## config.mk

```make
export PLATFORM = asap7
export DESIGN_NAME = sw_debounce8_flat
export DESIGN_NICKNAME = d
export VERILOG_FILES = /design/src/rtl/sw_debounce8_pkg.sv /design/src/rtl/sw_debounce8_if.sv /design/src/rtl/sw_debounce8_debounce_bit.sv /design/src/rtl/sw_debounce8.sv /design/src/flat_wrapper.sv
export SDC_FILE = /design/constraint.sdc
export NUM_CORES = 1
export LEC_CHECK = 0
export BUFFER_PORTS_ARGS = -buffer_cell BUFx2_ASAP7_75t_R
export CELL_PAD_IN_SITES_DETAIL_PLACEMENT = 0
export CELL_PAD_IN_SITES_GLOBAL_PLACEMENT = 1
export CORE_UTILIZATION = 49
export CORNER = TC
export DETAILED_ROUTE_END_ITERATION = 10
export HOLD_SLACK_MARGIN = 8.0
export PLACE_DENSITY_LB_ADDON = 0.1
export SYNTH_ARGS = -nofsm -noshare
export SYNTH_HDL_FRONTEND = slang
export SYNTH_SLANG_ARGS = --single-unit
```

## constraint.sdc

```tcl
# times in ps, capacitances in fF
create_clock -name clk -period 330 [get_ports clk]
set_input_delay 33 -clock clk [delete_from_list [all_inputs] [get_ports clk]]
set_output_delay 33 -clock clk [all_outputs]
set_load 5 [all_outputs]
```

## src/rtl/sw_debounce8_pkg.sv

```systemverilog
// Shared constants and types for the switch debounce front end of the
// 8-to-3 priority encoder.
package sw_pkg;

  localparam int NUM_SW            = 8;
  localparam int STABLE_CYCLES_DEF = 4;
  // Board setting: 10 ms at 50 MHz.
  localparam int DEBOUNCE_10MS     = 500000;

  typedef logic [NUM_SW-1:0] sw_vec_t;

endpackage

```

## src/rtl/sw_debounce8_if.sv

```systemverilog
// Signal bundle between the debounce stage and its neighbours.
// Optional macro SW_DEBOUNCE8_EDGE_EN adds the per-bit rise/fall strobes.
interface sw_debounce8_if;
  import sw_pkg::*;

  sw_vec_t sw_raw;   // asynchronous switch levels
  sw_vec_t x_db;     // debounced vector, feeds encoder x
  logic    any_on;   // |x_db, registered with x_db
  logic    changed;  // one-cycle pulse when x_db takes a new value
  logic    busy;     // some bit is mid-debounce

`ifdef SW_DEBOUNCE8_EDGE_EN
  sw_vec_t rise;
  sw_vec_t fall;

  modport master (output sw_raw, input x_db, any_on, changed, busy, rise, fall);
  modport slave  (input sw_raw, output x_db, any_on, changed, busy, rise, fall);
`else
  modport master (output sw_raw, input x_db, any_on, changed, busy);
  modport slave  (input sw_raw, output x_db, any_on, changed, busy);
`endif

endinterface

```

## src/rtl/sw_debounce8_debounce_bit.sv

```systemverilog
// Single-bit conditioner: two-flop synchroniser, disagreement counter and
// debounced output flop. The counter runs only while the synchronised level
// disagrees with the debounced level and the new level is accepted after
// STABLE_CYCLES consecutive disagreeing edges.
module debounce_bit #(
  parameter int STABLE_CYCLES = 4
) (
  input  logic clk,
  input  logic rst,
  input  logic i_raw,
  output logic o_db,
  output logic o_db_next,
  output logic o_busy
);

  localparam int             CNT_W   = $clog2(STABLE_CYCLES);
  localparam logic [CNT_W-1:0] CNT_MAX = CNT_W'(STABLE_CYCLES - 1);

  logic             r_s1;
  logic             r_s2;
  logic             r_db;
  logic [CNT_W-1:0] r_cnt;
  logic [CNT_W-1:0] w_cnt_next;
  logic             w_db_next;

  // Next counter / debounced value from the synchronised sample.
  always_comb begin
    // NOTE: every output of this block gets a default first so no path leaves
    // it unassigned; otherwise synthesis infers a latch.
    w_cnt_next = r_cnt;
    w_db_next  = r_db;
    if (r_s2 == r_db) begin
      w_cnt_next = '0;
    end else if (r_cnt == CNT_MAX) begin
      w_db_next  = r_s2;
      w_cnt_next = '0;
    end else begin
      w_cnt_next = r_cnt + CNT_W'(1);
    end
  end

  // Synchroniser, counter and output flop with synchronous clear.
  always_ff @(posedge clk) begin
    // NOTE: non-blocking assignments so every flop samples the pre-edge value
    // of its neighbour; blocking here would collapse the synchroniser.
    if (rst) begin
      r_s1  <= 1'b0;
      r_s2  <= 1'b0;
      r_cnt <= '0;
      r_db  <= 1'b0;
    end else begin
      r_s1  <= i_raw;
      r_s2  <= r_s1;
      r_cnt <= w_cnt_next;
      r_db  <= w_db_next;
    end
  end

  assign o_db      = r_db;
  assign o_db_next = w_db_next;
  assign o_busy    = (r_cnt != '0);

endmodule

```

## src/rtl/sw_debounce8.sv

```systemverilog
// Eight-switch debounce stage ahead of the 8-to-3 priority encoder.
// Each bit is conditioned independently by debounce_bit; this level adds the
// change strobe, any_on and busy. Defining SW_DEBOUNCE8_EDGE_EN adds the
// registered per-bit rise/fall strobes on the interface.
module sw_debounce8
  import sw_pkg::*;
#(
  parameter int STABLE_CYCLES = STABLE_CYCLES_DEF
) (
  input  logic           clk,
  input  logic           rst,
  sw_debounce8_if.slave  bus
);

  sw_vec_t w_db;
  sw_vec_t w_db_next;
  sw_vec_t w_busy;
  sw_vec_t w_diff;
  logic    r_any_on;
  logic    r_changed;

  for (genvar i = 0; i < NUM_SW; i++) begin : g_bit
    debounce_bit #(
      .STABLE_CYCLES (STABLE_CYCLES)
    ) u_bit (
      .clk       (clk),
      .rst       (rst),
      .i_raw     (bus.sw_raw[i]),
      .o_db      (w_db[i]),
      .o_db_next (w_db_next[i]),
      .o_busy    (w_busy[i])
    );
  end

  // Bits that will flip on the coming edge.
  assign w_diff = w_db_next ^ w_db;

`ifdef SW_DEBOUNCE8_EDGE_EN
  sw_vec_t r_rise;
  sw_vec_t r_fall;

  // Status and edge strobes registered on the same edge x_db updates.
  always_ff @(posedge clk) begin
    if (rst) begin
      r_any_on  <= 1'b0;
      r_changed <= 1'b0;
      r_rise    <= '0;
      r_fall    <= '0;
    end else begin
      r_any_on  <= |w_db_next;
      r_changed <= |w_diff;
      r_rise    <= w_diff & w_db_next;
      r_fall    <= w_diff & w_db;
    end
  end

  assign bus.rise = r_rise;
  assign bus.fall = r_fall;
`else
  // Status registered on the same edge x_db updates.
  always_ff @(posedge clk) begin
    if (rst) begin
      r_any_on  <= 1'b0;
      r_changed <= 1'b0;
    end else begin
      r_any_on  <= |w_db_next;
      r_changed <= |w_diff;
    end
  end
`endif

  assign bus.x_db    = w_db;
  assign bus.any_on  = r_any_on;
  assign bus.changed = r_changed;
  assign bus.busy    = |w_busy;

endmodule
```

## src/flat_wrapper.sv

```systemverilog
// flat-port wrapper written by rule: the top's interface ports become plain ports
module sw_debounce8_flat import sw_pkg::*;
#(
  parameter int STABLE_CYCLES = STABLE_CYCLES_DEF
)
  (clk, rst, bus_sw_raw, bus_x_db, bus_any_on, bus_changed, bus_busy);
  sw_debounce8_if bus_i ();
  input  logic clk;
  input  logic rst;
  input wire logic [$bits(bus_i.sw_raw)-1:0] bus_sw_raw;
  output wire logic [$bits(bus_i.x_db)-1:0] bus_x_db;
  output wire logic [$bits(bus_i.any_on)-1:0] bus_any_on;
  output wire logic [$bits(bus_i.changed)-1:0] bus_changed;
  output wire logic [$bits(bus_i.busy)-1:0] bus_busy;
  assign bus_i.sw_raw = bus_sw_raw;
  assign bus_x_db = bus_i.x_db;
  assign bus_any_on = bus_i.any_on;
  assign bus_changed = bus_i.changed;
  assign bus_busy = bus_i.busy;
  sw_debounce8 #(.STABLE_CYCLES(STABLE_CYCLES)) u_core (.clk(clk), .rst(rst), .bus(bus_i));
endmodule
```

==> results of run 1 <==
layer usage:
metal | wire (um) | part of all wire (%)
M2 | 138 | 39
M3 | 174 | 49
M4 | 26 | 7.4
M5 | 13 | 3.7
M6 | 0 | 0
M7 | 0 | 0
metrics by stage:
stage               utilization [%]  instance area, um^2
detailed placement             55.9                 26.5
floorplan                         -                 24.4
global route                   61.2                 29.0
finish                         61.2                 29.0
global placement               55.9                 26.5
CTS                            61.2                 29.0
area by class of cell:
type / count / area, um^2
sequential: 42 / 12.2
clock buffer: 7 / 1.24
timing repair buffer: 37 / 2.71
multi-input combinational: 102 / 10.8
tap: 50 / 1.46
clock inverter: 1 / 0.0729
inverter: 11 / 0.481
fill: 229 / 18.4
what timing repair did:
item,in CTS,in global routing
setup endpoints to repair,0,0
hold buffers,16,0
endpoints found under the hold margin,8,0
registers in the layout, indices dropped and copies added (netlist names):
| signal | flops |
|---|---|
| u_core.bus.any_on | 1 |
| u_core.bus.changed | 1 |
| u_core.g_bit.u_bit.o_db | 8 |
| u_core.g_bit.u_bit.r_cnt | 16 |
| u_core.g_bit.u_bit.r_s1 | 8 |
| u_core.g_bit.u_bit.r_s2 | 8 |
cells by family (layout without fill, tap and decap cells):
kind of cell / count (synthesis) / in the layout
and+or+nand+nor: 65 / 65
xor gates and xnor gates: 16 / 16
DFF: 42 / 42
AOI/OAI and AO/OA: 21 / 21
buffers and inverters: 22 / 56
power breakdown:
group	switching, W	internal (W)	total, W
Sequential	0.00000332	0.000152	0.000156
Combinational	0.00000803	0.0000100	0.0000181
Clock	0.0000524	0.0000766	0.000129
Total	0.0000638	0.000239	0.000303
worst paths after layout:
kind	startpoint	to	slack, ps	cells after the start
setup / recovery	u_core.g_bit[2].u_bit.r_cnt[1]	bus_busy	45	4
hold / removal	rst	u_core.g_bit[0].u_bit.r_s2	10	2
setup reg to reg	u_core.g_bit[5].u_bit.r_cnt[0]	u_core.bus.any_on	137	4
hold reg to reg	u_core.g_bit[2].u_bit.r_s1	u_core.g_bit[2].u_bit.r_s2	44	1
cells in the final DEF (no fill, tap or decap):
master and instances:
NOR2x2_ASAP7_75t_R 1, BUFx24_ASAP7_75t_R 2, INVx3_ASAP7_75t_R 1, DFFHQNx1_ASAP7_75t_R 42
AO21x1_ASAP7_75t_R 8, AND4x1_ASAP7_75t_R 4, OA21x2_ASAP7_75t_R 8, AOI21x1_ASAP7_75t_R 1
INVx1_ASAP7_75t_R 11, XNOR2x1_ASAP7_75t_R 7, BUFx3_ASAP7_75t_R 1, XNOR2x2_ASAP7_75t_R 1
OA33x2_ASAP7_75t_R 4, AND5x1_ASAP7_75t_R 2, AND4x2_ASAP7_75t_R 1, XOR2x2_ASAP7_75t_R 8
NOR2x1_ASAP7_75t_R 32, AND2x2_ASAP7_75t_R 24, BUFx2_ASAP7_75t_R 41, NAND2x1_ASAP7_75t_R 1
critical path: stages (launching register included):
cell	delay, ps
DFFHQNx1_ASAP7_75t_R	78
AND4x1_ASAP7_75t_R	37
AND5x1_ASAP7_75t_R	43
NAND2x1_ASAP7_75t_R	10
BUFx2_ASAP7_75t_R	27
==> impl_table.tex, run 1 <==
\begin{tabular}{lr}
\hline
Metric & Value \\
\hline
\multicolumn{2}{l}{\textbf{Power and ir drop}} \\
\quad Leakage component of the power & 26.8 nW \\
\quad Maximum vdd drop & 3.03 mV \\
\quad Tot Pwr & 0.000303 W \\
\quad PD cells & 10,400 nW/um\^{}2 \\
\multicolumn{2}{l}{\textbf{Synthesis}} \\
\quad Xor and xnor fraction of the mapped netlist area & 10.9\% \\
\quad Top cells by area in the synthesized netlist & DFFHQNx1\_ASAP7\_75t\_R (50\%), NOR2x1\_ASAP7\_75t\_R (11\%), AND2x2\_ASAP7\_75t\_R (8.6\%), XOR2x2\_ASAP7\_75t\_R (5.3\%), XNOR2x1\_ASAP7\_75t\_R (5.0\%) \\
\quad Netlist cell types & 19 \\
\quad Most common cell in the synthesized netlist & DFFHQNx1\_ASAP7\_75t\_R \\
\quad Synthesis warning total & 1 \\
\quad Main combinational cell family by area after synthesis & simple AND/OR/NAND/NOR gates \\
\quad Flops \& latches, synth & 42 \\
\quad Prevailing post-synth register cell & DFFHQNx1\_ASAP7\_75t\_R \\
\quad Post-Synthesis Cells & 166 \\
\quad Top cells by count, synth & DFFHQNx1\_ASAP7\_75t\_R (42), NOR2x1\_ASAP7\_75t\_R (32), AND2x2\_ASAP7\_75t\_R (24), INVx1\_ASAP7\_75t\_R (11) \\
\quad Post-synthesis compound-gate area fraction & 9.09\% \\
\quad Fraction of post-synthesis cell area in the top cell type by area & 50.2\% \\
\quad Mean instance size in the synthesized netlist & 0.147 um\^{}2 \\
\quad Netlist Area Pre-Place & 24.4 um\^{}2 \\
\quad Share of synthesized registers carrying an async set or reset & 0\% \\
\quad Share of synthesized cell area in full adder, half adder and majority cells & 0\% \\
\quad Cell type contributing the most total cell area after synthesis & DFFHQNx1\_ASAP7\_75t\_R \\
\quad Total nets after synthesis & 176 \\
\quad Simple-gate portion of the synthesized area & 24.2\% \\
\quad Share of synthesized area occupied by flip-flops and latches & 50.2\% \\
\multicolumn{2}{l}{\textbf{Placement}} \\
\quad Hpwl dp & 260 um \\
\quad Count of input and output buffers & 20 \\
\quad Cell total after placement & 226 \\
\quad RePlAce Congestion & 0.521 \\
\quad Setup WS pre-CTS & 113 ps \\
\multicolumn{2}{l}{\textbf{GRT}} \\
\quad Global router's overall resource usage & 6.02\% \\
\quad M2 GRT Util & 11.9\% \\
\quad Largest net degree at the start of global routing & 16 \\
\quad First-pass GRT wire length & 607 um \\
\quad Total congestion overflow after global routing & 0 \\
\quad Global routing's busiest layer & M3 \\
\quad M4 layer usage reported by global route & 2.79\% \\
\quad Vias in the first global route & 1,408 \\
\quad M3 routing resource usage after global routing & 12.6\% \\
\multicolumn{2}{l}{\textbf{Clock tree}} \\
\quad Buffers from clock root to sink, at most & 2 \\
\quad PostCTS Resize Cnt & 0 \\
\quad Post-CTS setup buffer count & 0 \\
\quad Clock transition time at the flip-flop clock pins of the worst setup and hold paths & 42 ps \\
\quad TritonCTS clock tree & built \\
\quad Number of sinks on the clock net & 42 \\
\quad Root Buffer Master & BUFx2\_ASAP7\_75t\_R \\
\quad Clock H-tree levels & 2 \\
\quad Num CTS Buffers & 5 \\
\quad Clock latency on the worst-skew pair & 55 ps \\
\multicolumn{2}{l}{\textbf{Die}} \\
\quad Initial Utilization & 51.4\% \\
\quad Area enclosed by the die boundary & 82.0 um\^{}2 \\
\quad Die Span Y & 9.05 um \\
\quad Standard-cell rows & 25 \\
\quad Die W & 9.05 um \\
\quad Area of the core & 47.4 um\^{}2 \\
\quad Number of top-level pins & 21 \\
\multicolumn{2}{l}{\textbf{Timing}} \\
\quad Smallest setup slack after layout & 44.9 ps \\
\quad Final Hold Slack & 10.2 ps \\
\quad TNS Setup & 0 ps \\
\quad Final number of hold-violating endpoints & 0 \\
\quad Period utilisation layout & 86.4\% \\
\quad Final period demand of the worst path & 285 ps \\
\quad Slew Viols, Final & 0 \\
\quad Transition at the pin with the smallest max-transition slack & 80.9 ps \\
\quad Final setup violating endpoints & 0 \\
\quad Peak Freq & 3.51 GHz \\
\quad Slew margin rel. & 74.7\% \\
\quad Worst Clk Skew & 5.11 ps \\
\quad RSZ-0062 raised after global routing & false \\
\multicolumn{2}{l}{\textbf{Critical path}} \\
\quad Worst endpoint data arrival time & 252 ps \\
\quad Startpoint Class & flop \\
\quad Setup crit end kind & output pin \\
\quad Max FO, Critical Path & 5 \\
\quad Critical setup path kind & reg -> out \\
\quad CP Data Required Time & 297 ps \\
\multicolumn{2}{l}{\textbf{Run status}} \\
\quad Run status & complete, no violations \\
\multicolumn{2}{l}{\textbf{Drt}} \\
\quad Aggregate routed wire length & 352 um \\
\quad Post-detailed-route count of antenna-violating nets & 0 \\
\quad Mean number of vias per cell & 5.44 \\
\quad Violation count after the first detailed-route iteration & 14 \\
\quad Count of TritonRoute iterations in the first routing pass & 4 \\
\quad Residual DRC count & 0 \\
\quad Vias after detailed routing & 1,360 \\
\quad Drt wl/cell & 1.41 um \\
\multicolumn{2}{l}{\textbf{Finish}} \\
\quad Final Instance Count excl. Fillers & 250 \\
\quad Share of final-layout standard cells stronger than drive strength 1 & 46.0\% \\
\quad Growth of design area from synthesis to finish & 18.9\% \\
\quad Final Net Count & 209 \\
\quad Count of inserted antenna diode cells & 0 \\
\multicolumn{2}{l}{\textbf{Hold path}} \\
\quad Class of the tightest hold or removal check & in -> reg \\
\multicolumn{2}{l}{\textbf{Job}} \\
\quad Maximum Capacitance Violations & 0 \\
\hline
\end{tabular}
Power figures use the tool's default switching activity.
==> run 2, diff against run 1 <==
--- a/config.mk
+++ b/config.mk
@@ -8,7 +8,7 @@
 export BUFFER_PORTS_ARGS = -buffer_cell BUFx2_ASAP7_75t_R
 export CELL_PAD_IN_SITES_DETAIL_PLACEMENT = 0
 export CELL_PAD_IN_SITES_GLOBAL_PLACEMENT = 1
-export CORE_UTILIZATION = 49
+export CORE_UTILIZATION = 42
 export CORNER = TC
 export DETAILED_ROUTE_END_ITERATION = 10
 export HOLD_SLACK_MARGIN = 8.0
==> constraint.sdc (replaced) <==
# times in ps, capacitances in fF
create_clock -name clk -period 260 [get_ports clk]
set_input_delay 26 -clock clk [delete_from_list [all_inputs] [get_ports clk]]
set_output_delay 26 -clock clk [all_outputs]
set_load 5 [all_outputs]
==> run 2 against run 1 <==
Total power increased by 2.4%. Non-clock buffer count up 9. Cell count is 4.8% higher. Critical path type unchanged. Largest cell class unchanged. Largest power group unchanged.
==> impl_table.tex, run 2 (synthesis gave the netlist of run 1 again) <==
\begin{tabular}{lr}
\hline
Metric & Value \\
\hline
\multicolumn{2}{l}{\textbf{Run status}} \\
\quad Run status & complete, no violations \\
\multicolumn{2}{l}{\textbf{Power and ir drop}} \\
\quad Switching part of the total power & 24.0\% \\
\quad Switching power & 0.0000744 W \\
\quad Pint & 0.000236 W \\
\quad Maximum vdd drop & 2.50 mV \\
\quad Tot Pwr & 0.000310 W \\
\quad PD cells & 10,600 nW/um\^{}2 \\
\quad Logic gate share of total power & 8.1\% \\
\quad Leakage component of the power & 27.3 nW \\
\quad Clk network pwr share & 28.4\% \\
\quad Sequential group share of total power & 63.5\% \\
\multicolumn{2}{l}{\textbf{Drt}} \\
\quad Vias after detailed routing & 1,397 \\
\quad Violation count after the first detailed-route iteration & 29 \\
\quad Aggregate routed wire length & 368 um \\
\quad Post-detailed-route count of antenna-violating nets & 0 \\
\quad Drt wl/cell & 1.40 um \\
\quad Mean number of vias per cell & 5.33 \\
\quad Count of TritonRoute iterations in the first routing pass & 2 \\
\quad Residual DRC count & 0 \\
\multicolumn{2}{l}{\textbf{Timing}} \\
\quad Final Hold Slack & 19.4 ps \\
\quad Final period demand of the worst path & 254 ps \\
\quad Final number of hold-violating endpoints & 0 \\
\quad Final setup violating endpoints & 0 \\
\quad Slew Viols, Final & 0 \\
\quad Worst Clk Skew & 5.44 ps \\
\quad RSZ-0062 raised after global routing & true \\
\quad Slew margin rel. & 58.7\% \\
\quad Period utilisation layout & 97.7\% \\
\quad TNS Setup & 0 ps \\
\quad Peak Freq & 3.94 GHz \\
\quad Transition at the pin with the smallest max-transition slack & 132 ps \\
\multicolumn{2}{l}{\textbf{Placement}} \\
\quad Count of input and output buffers & 20 \\
\quad Hpwl dp & 257 um \\
\quad RePlAce Congestion & 0.526 \\
\quad Placed Instance Area & 26.6 um\^{}2 \\
\multicolumn{2}{l}{\textbf{Die}} \\
\quad Die W & 9.62 um \\
\quad Standard-cell rows & 27 \\
\quad Die Span Y & 9.62 um \\
\quad Area enclosed by the die boundary & 92.5 um\^{}2 \\
\quad Initial Utilization & 44.2\% \\
\quad Number of top-level pins & 21 \\
\quad Area of the core & 55.1 um\^{}2 \\
\multicolumn{2}{l}{\textbf{Hold path}} \\
\quad Class of the tightest hold or removal check & in -> reg \\
\quad Launch point of the worst hold path & bus\_sw\_raw[2] \\
\multicolumn{2}{l}{\textbf{Finish}} \\
\quad Commonest cells after routing, fill and taps aside & DFFHQNx1\_ASAP7\_75t\_R (42), BUFx2\_ASAP7\_75t\_R (40), NOR2x1\_ASAP7\_75t\_R (32) \\
\quad Growth of design area from synthesis to finish & 19.6\% \\
\quad Register with the highest flop count & u\_core.g\_bit.u\_bit.r\_cnt \\
\quad Final design area excluding fillers & 29.1 um\^{}2 \\
\quad Number of flip-flops under the largest register name & 16 \\
\quad Final Net Count & 218 \\
\quad Count of inserted antenna diode cells & 0 \\
\quad Most common library cell in the layout ignoring fill and taps & DFFHQNx1\_ASAP7\_75t\_R \\
\quad Share of final-layout standard cells stronger than drive strength 1 & 48.1\% \\
\quad Filler cell count & 289 \\
\multicolumn{2}{l}{\textbf{Critical path}} \\
\quad Worst setup path startpoint & u\_core.g\_bit[2].u\_bit.r\_cnt[1] \\
\quad Setup crit end kind & output pin \\
\quad CP Data Required Time & 234 ps \\
\quad Startpoint Class & flop \\
\quad Critical setup path kind & reg -> out \\
\quad Worst endpoint data arrival time & 228 ps \\
\quad Library cell contributing the largest single delay on the critical path & DFFHQNx1\_ASAP7\_75t\_R \\
\quad Worst path cell trace & AND4x1 > AND5x1 > NAND2x1 > BUFx3 \\
\quad Slowest cell delay on critical path & 62 ps \\
\quad Startpoint of the lowest-slack register-to-register path & u\_core.g\_bit[0].u\_bit.r\_cnt[0] \\
\quad Max FO, Critical Path & 2 \\
\multicolumn{2}{l}{\textbf{GRT}} \\
\quad Largest net degree at the start of global routing & 24 \\
\quad Vias in the first global route & 1,414 \\
\quad Global router's overall resource usage & 5.42\% \\
\quad First-pass GRT wire length & 613 um \\
\quad Total congestion overflow after global routing & 0 \\
\multicolumn{2}{l}{\textbf{Clock tree}} \\
\quad Root Buffer Master & BUFx2\_ASAP7\_75t\_R \\
\quad Clock H-tree levels & 2 \\
\quad Clock latency on the worst-skew pair & 54 ps \\
\quad Number of sinks on the clock net & 42 \\
\quad Num CTS Buffers & 5 \\
\quad Buffers from clock root to sink, at most & 2 \\
\quad TritonCTS clock tree & built \\
\quad Clock transition time at the flip-flop clock pins of the worst setup and hold paths & 39 ps \\
\multicolumn{2}{l}{\textbf{Job}} \\
\quad Maximum Capacitance Violations & 0 \\
\hline
\end{tabular}
run 2: cell type report:
class | count | area [um^2] | share of cell area (%)
Timing Repair Buffer | 46 | 3.51 | 12.1
Tap cell | 54 | 1.57 | 5.40
Inverter | 11 | 0.481 | 1.65
Clock inverter | 1 | 0.0729 | 0.250
Multi-Input combinational cell | 102 | 10.8 | 37.0
Sequential cell | 42 | 12.2 | 42.0
Clock buffer | 6 | 0.481 | 1.65
run 2: per-stage QoR:
stage	std cells	worst slack, ps	utilization [%]
3_3_place_gp	230	50.9	48.3
6_report	262	6.00	52.9
4_1_cts	262	0.361	52.9
3_5_place_dp	230	49.1	48.3
5_1_grt	262	-2.02	52.9
2_1_floorplan	166	69.3	-
run 2: per-layer routing:
layer	track usage, %	wire (um)	share of wire, %	up-vias
M1	-	-	-	597
M2	10.5	144	39	730
M3	11.6	187	51	60
M4	2.60	27	7.3	10
M5	1.62	9	2.4	0
M6	0	0	0	0
M7	0	0	0	-
run 2: path summary, 6_finish.rpt:
path	endpoint	slack, ps	cells after the start
setup / recovery	bus_busy	6	4
hold / removal	u_core.g_bit[2].u_bit.r_s1	19	4
hold reg to reg	u_core.g_bit[4].u_bit.r_s2	43	1
setup reg to reg	u_core.bus.any_on	50	6
run 2: what timing repair did:
action | CTS | global route
pin swaps | 0 | 1
resized for setup | 0 | 1
hold buffers | 16 | 0
setup buffers | 9 | 0
endpoints found under the setup margin | 1 | 1
hold endpoints to repair | 8 | 0
run 2: power groups by stage:
stage,sequential (W),combinational (W),clock [W]
4_1_cts,0.000197,0.0000247,0.0000899
3_5_place_dp,0.000206,0.0000190,0
5_1_grt,0.000197,0.0000260,0.0000951
3_3_place_gp,0.000206,0.0000189,0
2_1_floorplan,0.000206,0.0000155,0
6_report,0.000197,0.0000251,0.0000880
run 2: worst max-delay path, delay by kind of cell (launching register included):
kind	cells	cell delay (ps)
flops	1	62
simple gates	3	87
buf+inv	1	24
==> run 3, diff against run 2 <==
--- a/config.mk
+++ b/config.mk
@@ -5,6 +5,7 @@
 export SDC_FILE = /design/constraint.sdc
 export NUM_CORES = 1
 export LEC_CHECK = 0
+export ABC_AREA = 1
 export BUFFER_PORTS_ARGS = -buffer_cell BUFx2_ASAP7_75t_R
 export CELL_PAD_IN_SITES_DETAIL_PLACEMENT = 0
 export CELL_PAD_IN_SITES_GLOBAL_PLACEMENT = 1
==> constraint.sdc (replaced) <==
# times in ps, capacitances in fF
create_clock -name clk -period 260 [get_ports clk]
set_input_delay 65 -clock clk [delete_from_list [all_inputs] [get_ports clk]]
set_output_delay 65 -clock clk [all_outputs]
set_load 5 [all_outputs]
==> run 3 against run 2 <==
The flow now finishes with violations (setup timing). Synthesized area up 9.4%. Fmax down 7.9%. Cell area up 8.3%. Register-to-register slack better by 18 ps. Global-route usage down 0.30 points. Core utilization down 2.1 points. Worst setup slack worse by 22 ps. Sequential share of layout area down 3.2 points. Cell count up 11%. First-iteration DRC count down 45%. Flip-flop and latch count unchanged. Clock power up 22%. Critical path type unchanged. Largest cell class unchanged. Largest power group unchanged.
==> impl_table.tex, run 3 <==
\begin{tabular}{lr}
\hline
Metric & Value \\
\hline
\multicolumn{2}{l}{\textbf{Timing}} \\
\quad Final number of hold-violating endpoints & 0 \\
\quad Period utilisation layout & 106\% \\
\quad TNS Setup & -15.9 ps \\
\quad Worst Clk Skew & 4.73 ps \\
\quad Final setup violating endpoints & 1 \\
\quad Slew Viols, Final & 0 \\
\quad RSZ-0062 raised after global routing & true \\
\quad Transition at the pin with the smallest max-transition slack & 80.7 ps \\
\quad Peak Freq & 3.62 GHz \\
\quad Smallest setup slack after layout & -15.9 ps \\
\quad Final period demand of the worst path & 276 ps \\
\quad Slew margin rel. & 74.8\% \\
\multicolumn{2}{l}{\textbf{Die}} \\
\quad Area of the core & 62.2 um\^{}2 \\
\quad Die Span Y & 9.97 um \\
\quad Initial Utilization & 42.9\% \\
\quad Die W & 9.97 um \\
\quad Area enclosed by the die boundary & 99.4 um\^{}2 \\
\quad Number of top-level pins & 21 \\
\quad Standard-cell rows & 29 \\
\multicolumn{2}{l}{\textbf{Run status}} \\
\quad Run status & finished, violations left \\
\quad Failing checks & setup timing \\
\multicolumn{2}{l}{\textbf{Synthesis}} \\
\quad Share of synthesized registers carrying an async set or reset & 0\% \\
\quad Total nets after synthesis & 205 \\
\quad Top cells by count, synth & DFFHQNx1\_ASAP7\_75t\_R (42), NOR2x1\_ASAP7\_75t\_R (32), INVx1\_ASAP7\_75t\_R (20) \\
\quad Synthesis warning total & 1 \\
\quad Flops \& latches, synth & 42 \\
\quad Mean instance size in the synthesized netlist & 0.137 um\^{}2 \\
\quad Most common cell in the synthesized netlist & DFFHQNx1\_ASAP7\_75t\_R \\
\quad Top cells by area in the synthesized netlist & DFFHQNx1\_ASAP7\_75t\_R (46\%), NOR2x1\_ASAP7\_75t\_R (10\%), OAI21x1\_ASAP7\_75t\_R (7.0\%), AND2x2\_ASAP7\_75t\_R (5.2\%), NAND2x1\_ASAP7\_75t\_R (5.2\%) \\
\quad Netlist Area Pre-Place & 26.7 um\^{}2 \\
\quad Netlist cell types & 22 \\
\quad Cell type contributing the most total cell area after synthesis & DFFHQNx1\_ASAP7\_75t\_R \\
\quad Post-Synthesis Cells & 195 \\
\quad Prevailing post-synth register cell & DFFHQNx1\_ASAP7\_75t\_R \\
\quad Fraction of post-synthesis cell area in the top cell type by area & 45.9\% \\
\quad Share of synthesized area occupied by flip-flops and latches & 45.9\% \\
\multicolumn{2}{l}{\textbf{Drt}} \\
\quad M3 WL post-DR & 189 um \\
\quad Post-detailed-route count of antenna-violating nets & 0 \\
\quad Drt wl/cell & 1.29 um \\
\quad Violation count after the first detailed-route iteration & 16 \\
\quad Count of TritonRoute iterations in the first routing pass & 2 \\
\quad Routed length on M2 & 154 um \\
\quad Vias after detailed routing & 1,461 \\
\quad M4 WL post-DR & 19 um \\
\quad Residual DRC count & 0 \\
\quad Mean number of vias per cell & 5.02 \\
\quad Uppermost layer routed & M5 \\
\quad Aggregate routed wire length & 375 um \\
\multicolumn{2}{l}{\textbf{Clock tree}} \\
\quad Num CTS Buffers & 5 \\
\quad Clock transition time at the flip-flop clock pins of the worst setup and hold paths & 38 ps \\
\quad Number of sinks on the clock net & 42 \\
\quad TritonCTS clock tree & built \\
\quad Clock H-tree levels & 2 \\
\quad Buffers from clock root to sink, at most & 2 \\
\quad Clock latency on the worst-skew pair & 54 ps \\
\quad Root Buffer Master & BUFx2\_ASAP7\_75t\_R \\
\multicolumn{2}{l}{\textbf{Critical path}} \\
\quad Worst endpoint data arrival time & 211 ps \\
\quad Library cell contributing the largest single delay on the critical path & DFFHQNx1\_ASAP7\_75t\_R \\
\quad Slowest cell delay on critical path & 60 ps \\
\quad Worst reg-to-reg setup slack & 68 ps \\
\quad Setup crit end kind & output pin \\
\quad Crit path buffers/inverters & 1 \\
\quad Worst path cell trace & AND2x2 > AND4x1 > NAND2x1 > BUFx3 \\
\quad Critical setup path kind & reg -> out \\
\quad Max FO, Critical Path & 2 \\
\quad Startpoint Class & flop \\
\quad Cell family with most CP delay & simple AND/OR/NAND/NOR gates \\
\quad CP Data Required Time & 195 ps \\
\multicolumn{2}{l}{\textbf{Placement}} \\
\quad Setup WS pre-CTS & 35.1 ps \\
\quad RePlAce Congestion & 0.522 \\
\quad Count of input and output buffers & 20 \\
\quad Hpwl dp & 294 um \\
\multicolumn{2}{l}{\textbf{Hold path}} \\
\quad Class of the tightest hold or removal check & in -> reg \\
\multicolumn{2}{l}{\textbf{GRT}} \\
\quad Total congestion overflow after global routing & 0 \\
\quad Largest net degree at the start of global routing & 20 \\
\quad Global router's overall resource usage & 5.12\% \\
\quad First-pass GRT wire length & 644 um \\
\quad Vias in the first global route & 1,542 \\
\multicolumn{2}{l}{\textbf{Finish}} \\
\quad Share of final-layout standard cells stronger than drive strength 1 & 36.5\% \\
\quad Count of inserted antenna diode cells & 0 \\
\quad Register with the highest flop count & u\_core.g\_bit.u\_bit.r\_cnt \\
\quad Most common library cell in the layout ignoring fill and taps & DFFHQNx1\_ASAP7\_75t\_R \\
\quad Final Net Count & 242 \\
\quad Commonest cells after routing, fill and taps aside & DFFHQNx1\_ASAP7\_75t\_R (42), NOR2x1\_ASAP7\_75t\_R (32), BUFx2\_ASAP7\_75t\_R (25) \\
\quad Growth of design area from synthesis to finish & 18.3\% \\
\quad Number of flip-flops under the largest register name & 16 \\
\multicolumn{2}{l}{\textbf{Power and ir drop}} \\
\quad PD cells & 10,400 nW/um\^{}2 \\
\quad Leakage component of the power & 29.2 nW \\
\quad Maximum vdd drop & 3.08 mV \\
\quad Tot Pwr & 0.000329 W \\
\multicolumn{2}{l}{\textbf{Job}} \\
\quad Maximum Capacitance Violations & 0 \\
\hline
\end{tabular}
run 3: changes by cell type in the layout (fill, tap and decap cells not counted), moves of 8 or more:
cell	before	now
NAND2x1_ASAP7_75t_R	1	16
BUFx2_ASAP7_75t_R	40	25
XOR2x2_ASAP7_75t_R	8	0
BUFx3_ASAP7_75t_R	11	22
AO21x1_ASAP7_75t_R	8	0
INVx1_ASAP7_75t_R	11	20
OAI21x1_ASAP7_75t_R	0	16
AND2x2_ASAP7_75t_R	24	16
OA21x2_ASAP7_75t_R	8	0
run 3: worst paths after layout:
check                                               startpoint                         end  cells past startpoint
worst max-delay path            u_core.g_bit[0].u_bit.r_cnt[1]                    bus_busy                      4
worst min-delay path                             bus_sw_raw[2]  u_core.g_bit[2].u_bit.r_s1                      2
worst max register to register  u_core.g_bit[7].u_bit.r_cnt[0]           u_core.bus.any_on                      7
worst min register to register      u_core.g_bit[6].u_bit.r_s1  u_core.g_bit[6].u_bit.r_s2                      1
run 3: kinds of logic (layout without fill, tap and decap cells):
logic type | after synthesis | in the layout | synth area share (%)
AOI/OAI and AO/OA | 19 | 19 | 8.42
xor gates and xnor gates | 8 | 8 | 5.14
buffers and inverters | 40 | 78 | 8.74
DFF | 42 | 42 | 45.9
and+or+nand+nor | 86 | 86 | 31.8
run 3: stage by stage:
| stage | hold WS [ps] | instance area, um^2 | instances | util (%) |
|---|---|---|---|---|
| final | 24.2 | 31.6 | 291 | 50.8 |
| after global placement | 49.0 | 29.9 | 273 | 48.1 |
| after detailed placement | 49.4 | 29.9 | 273 | 48.1 |
| after floorplan | 48.5 | 26.7 | 195 | - |
| after CTS | 21.6 | 31.5 | 290 | 50.6 |
| after global routing | 18.6 | 31.6 | 291 | 50.8 |
run 3: cell type report:
cell class,count,area [um^2]
timing repair buffer,41,3.31
clock buffer,8,0.758
fill,327,30.6
inverter,29,1.46
sequential,42,12.2
tap,58,1.69
multi-input combinational,113,12.1
run 3: repair_timing:
item | CTS | global route
endpoints found under the setup margin | 1 | 1
hold buffers | 0 | 0
pin swaps | 4 | 4
gates resized for setup | 1 | 0
setup buffers | 9 | 1
run 3: where the power goes:
part	switching [W]	internal, W
Combinational	0.0000139	0.0000115
Sequential	0.00000262	0.000193
Clock	0.0000609	0.0000464
run 3: per-layer routing:
metal	track usage, %	vias up
M3	10.5	31
M2	10.4	769
M6	0	0
M5	1.80	0
M4	2.26	13
M7	0	-
M1	-	648
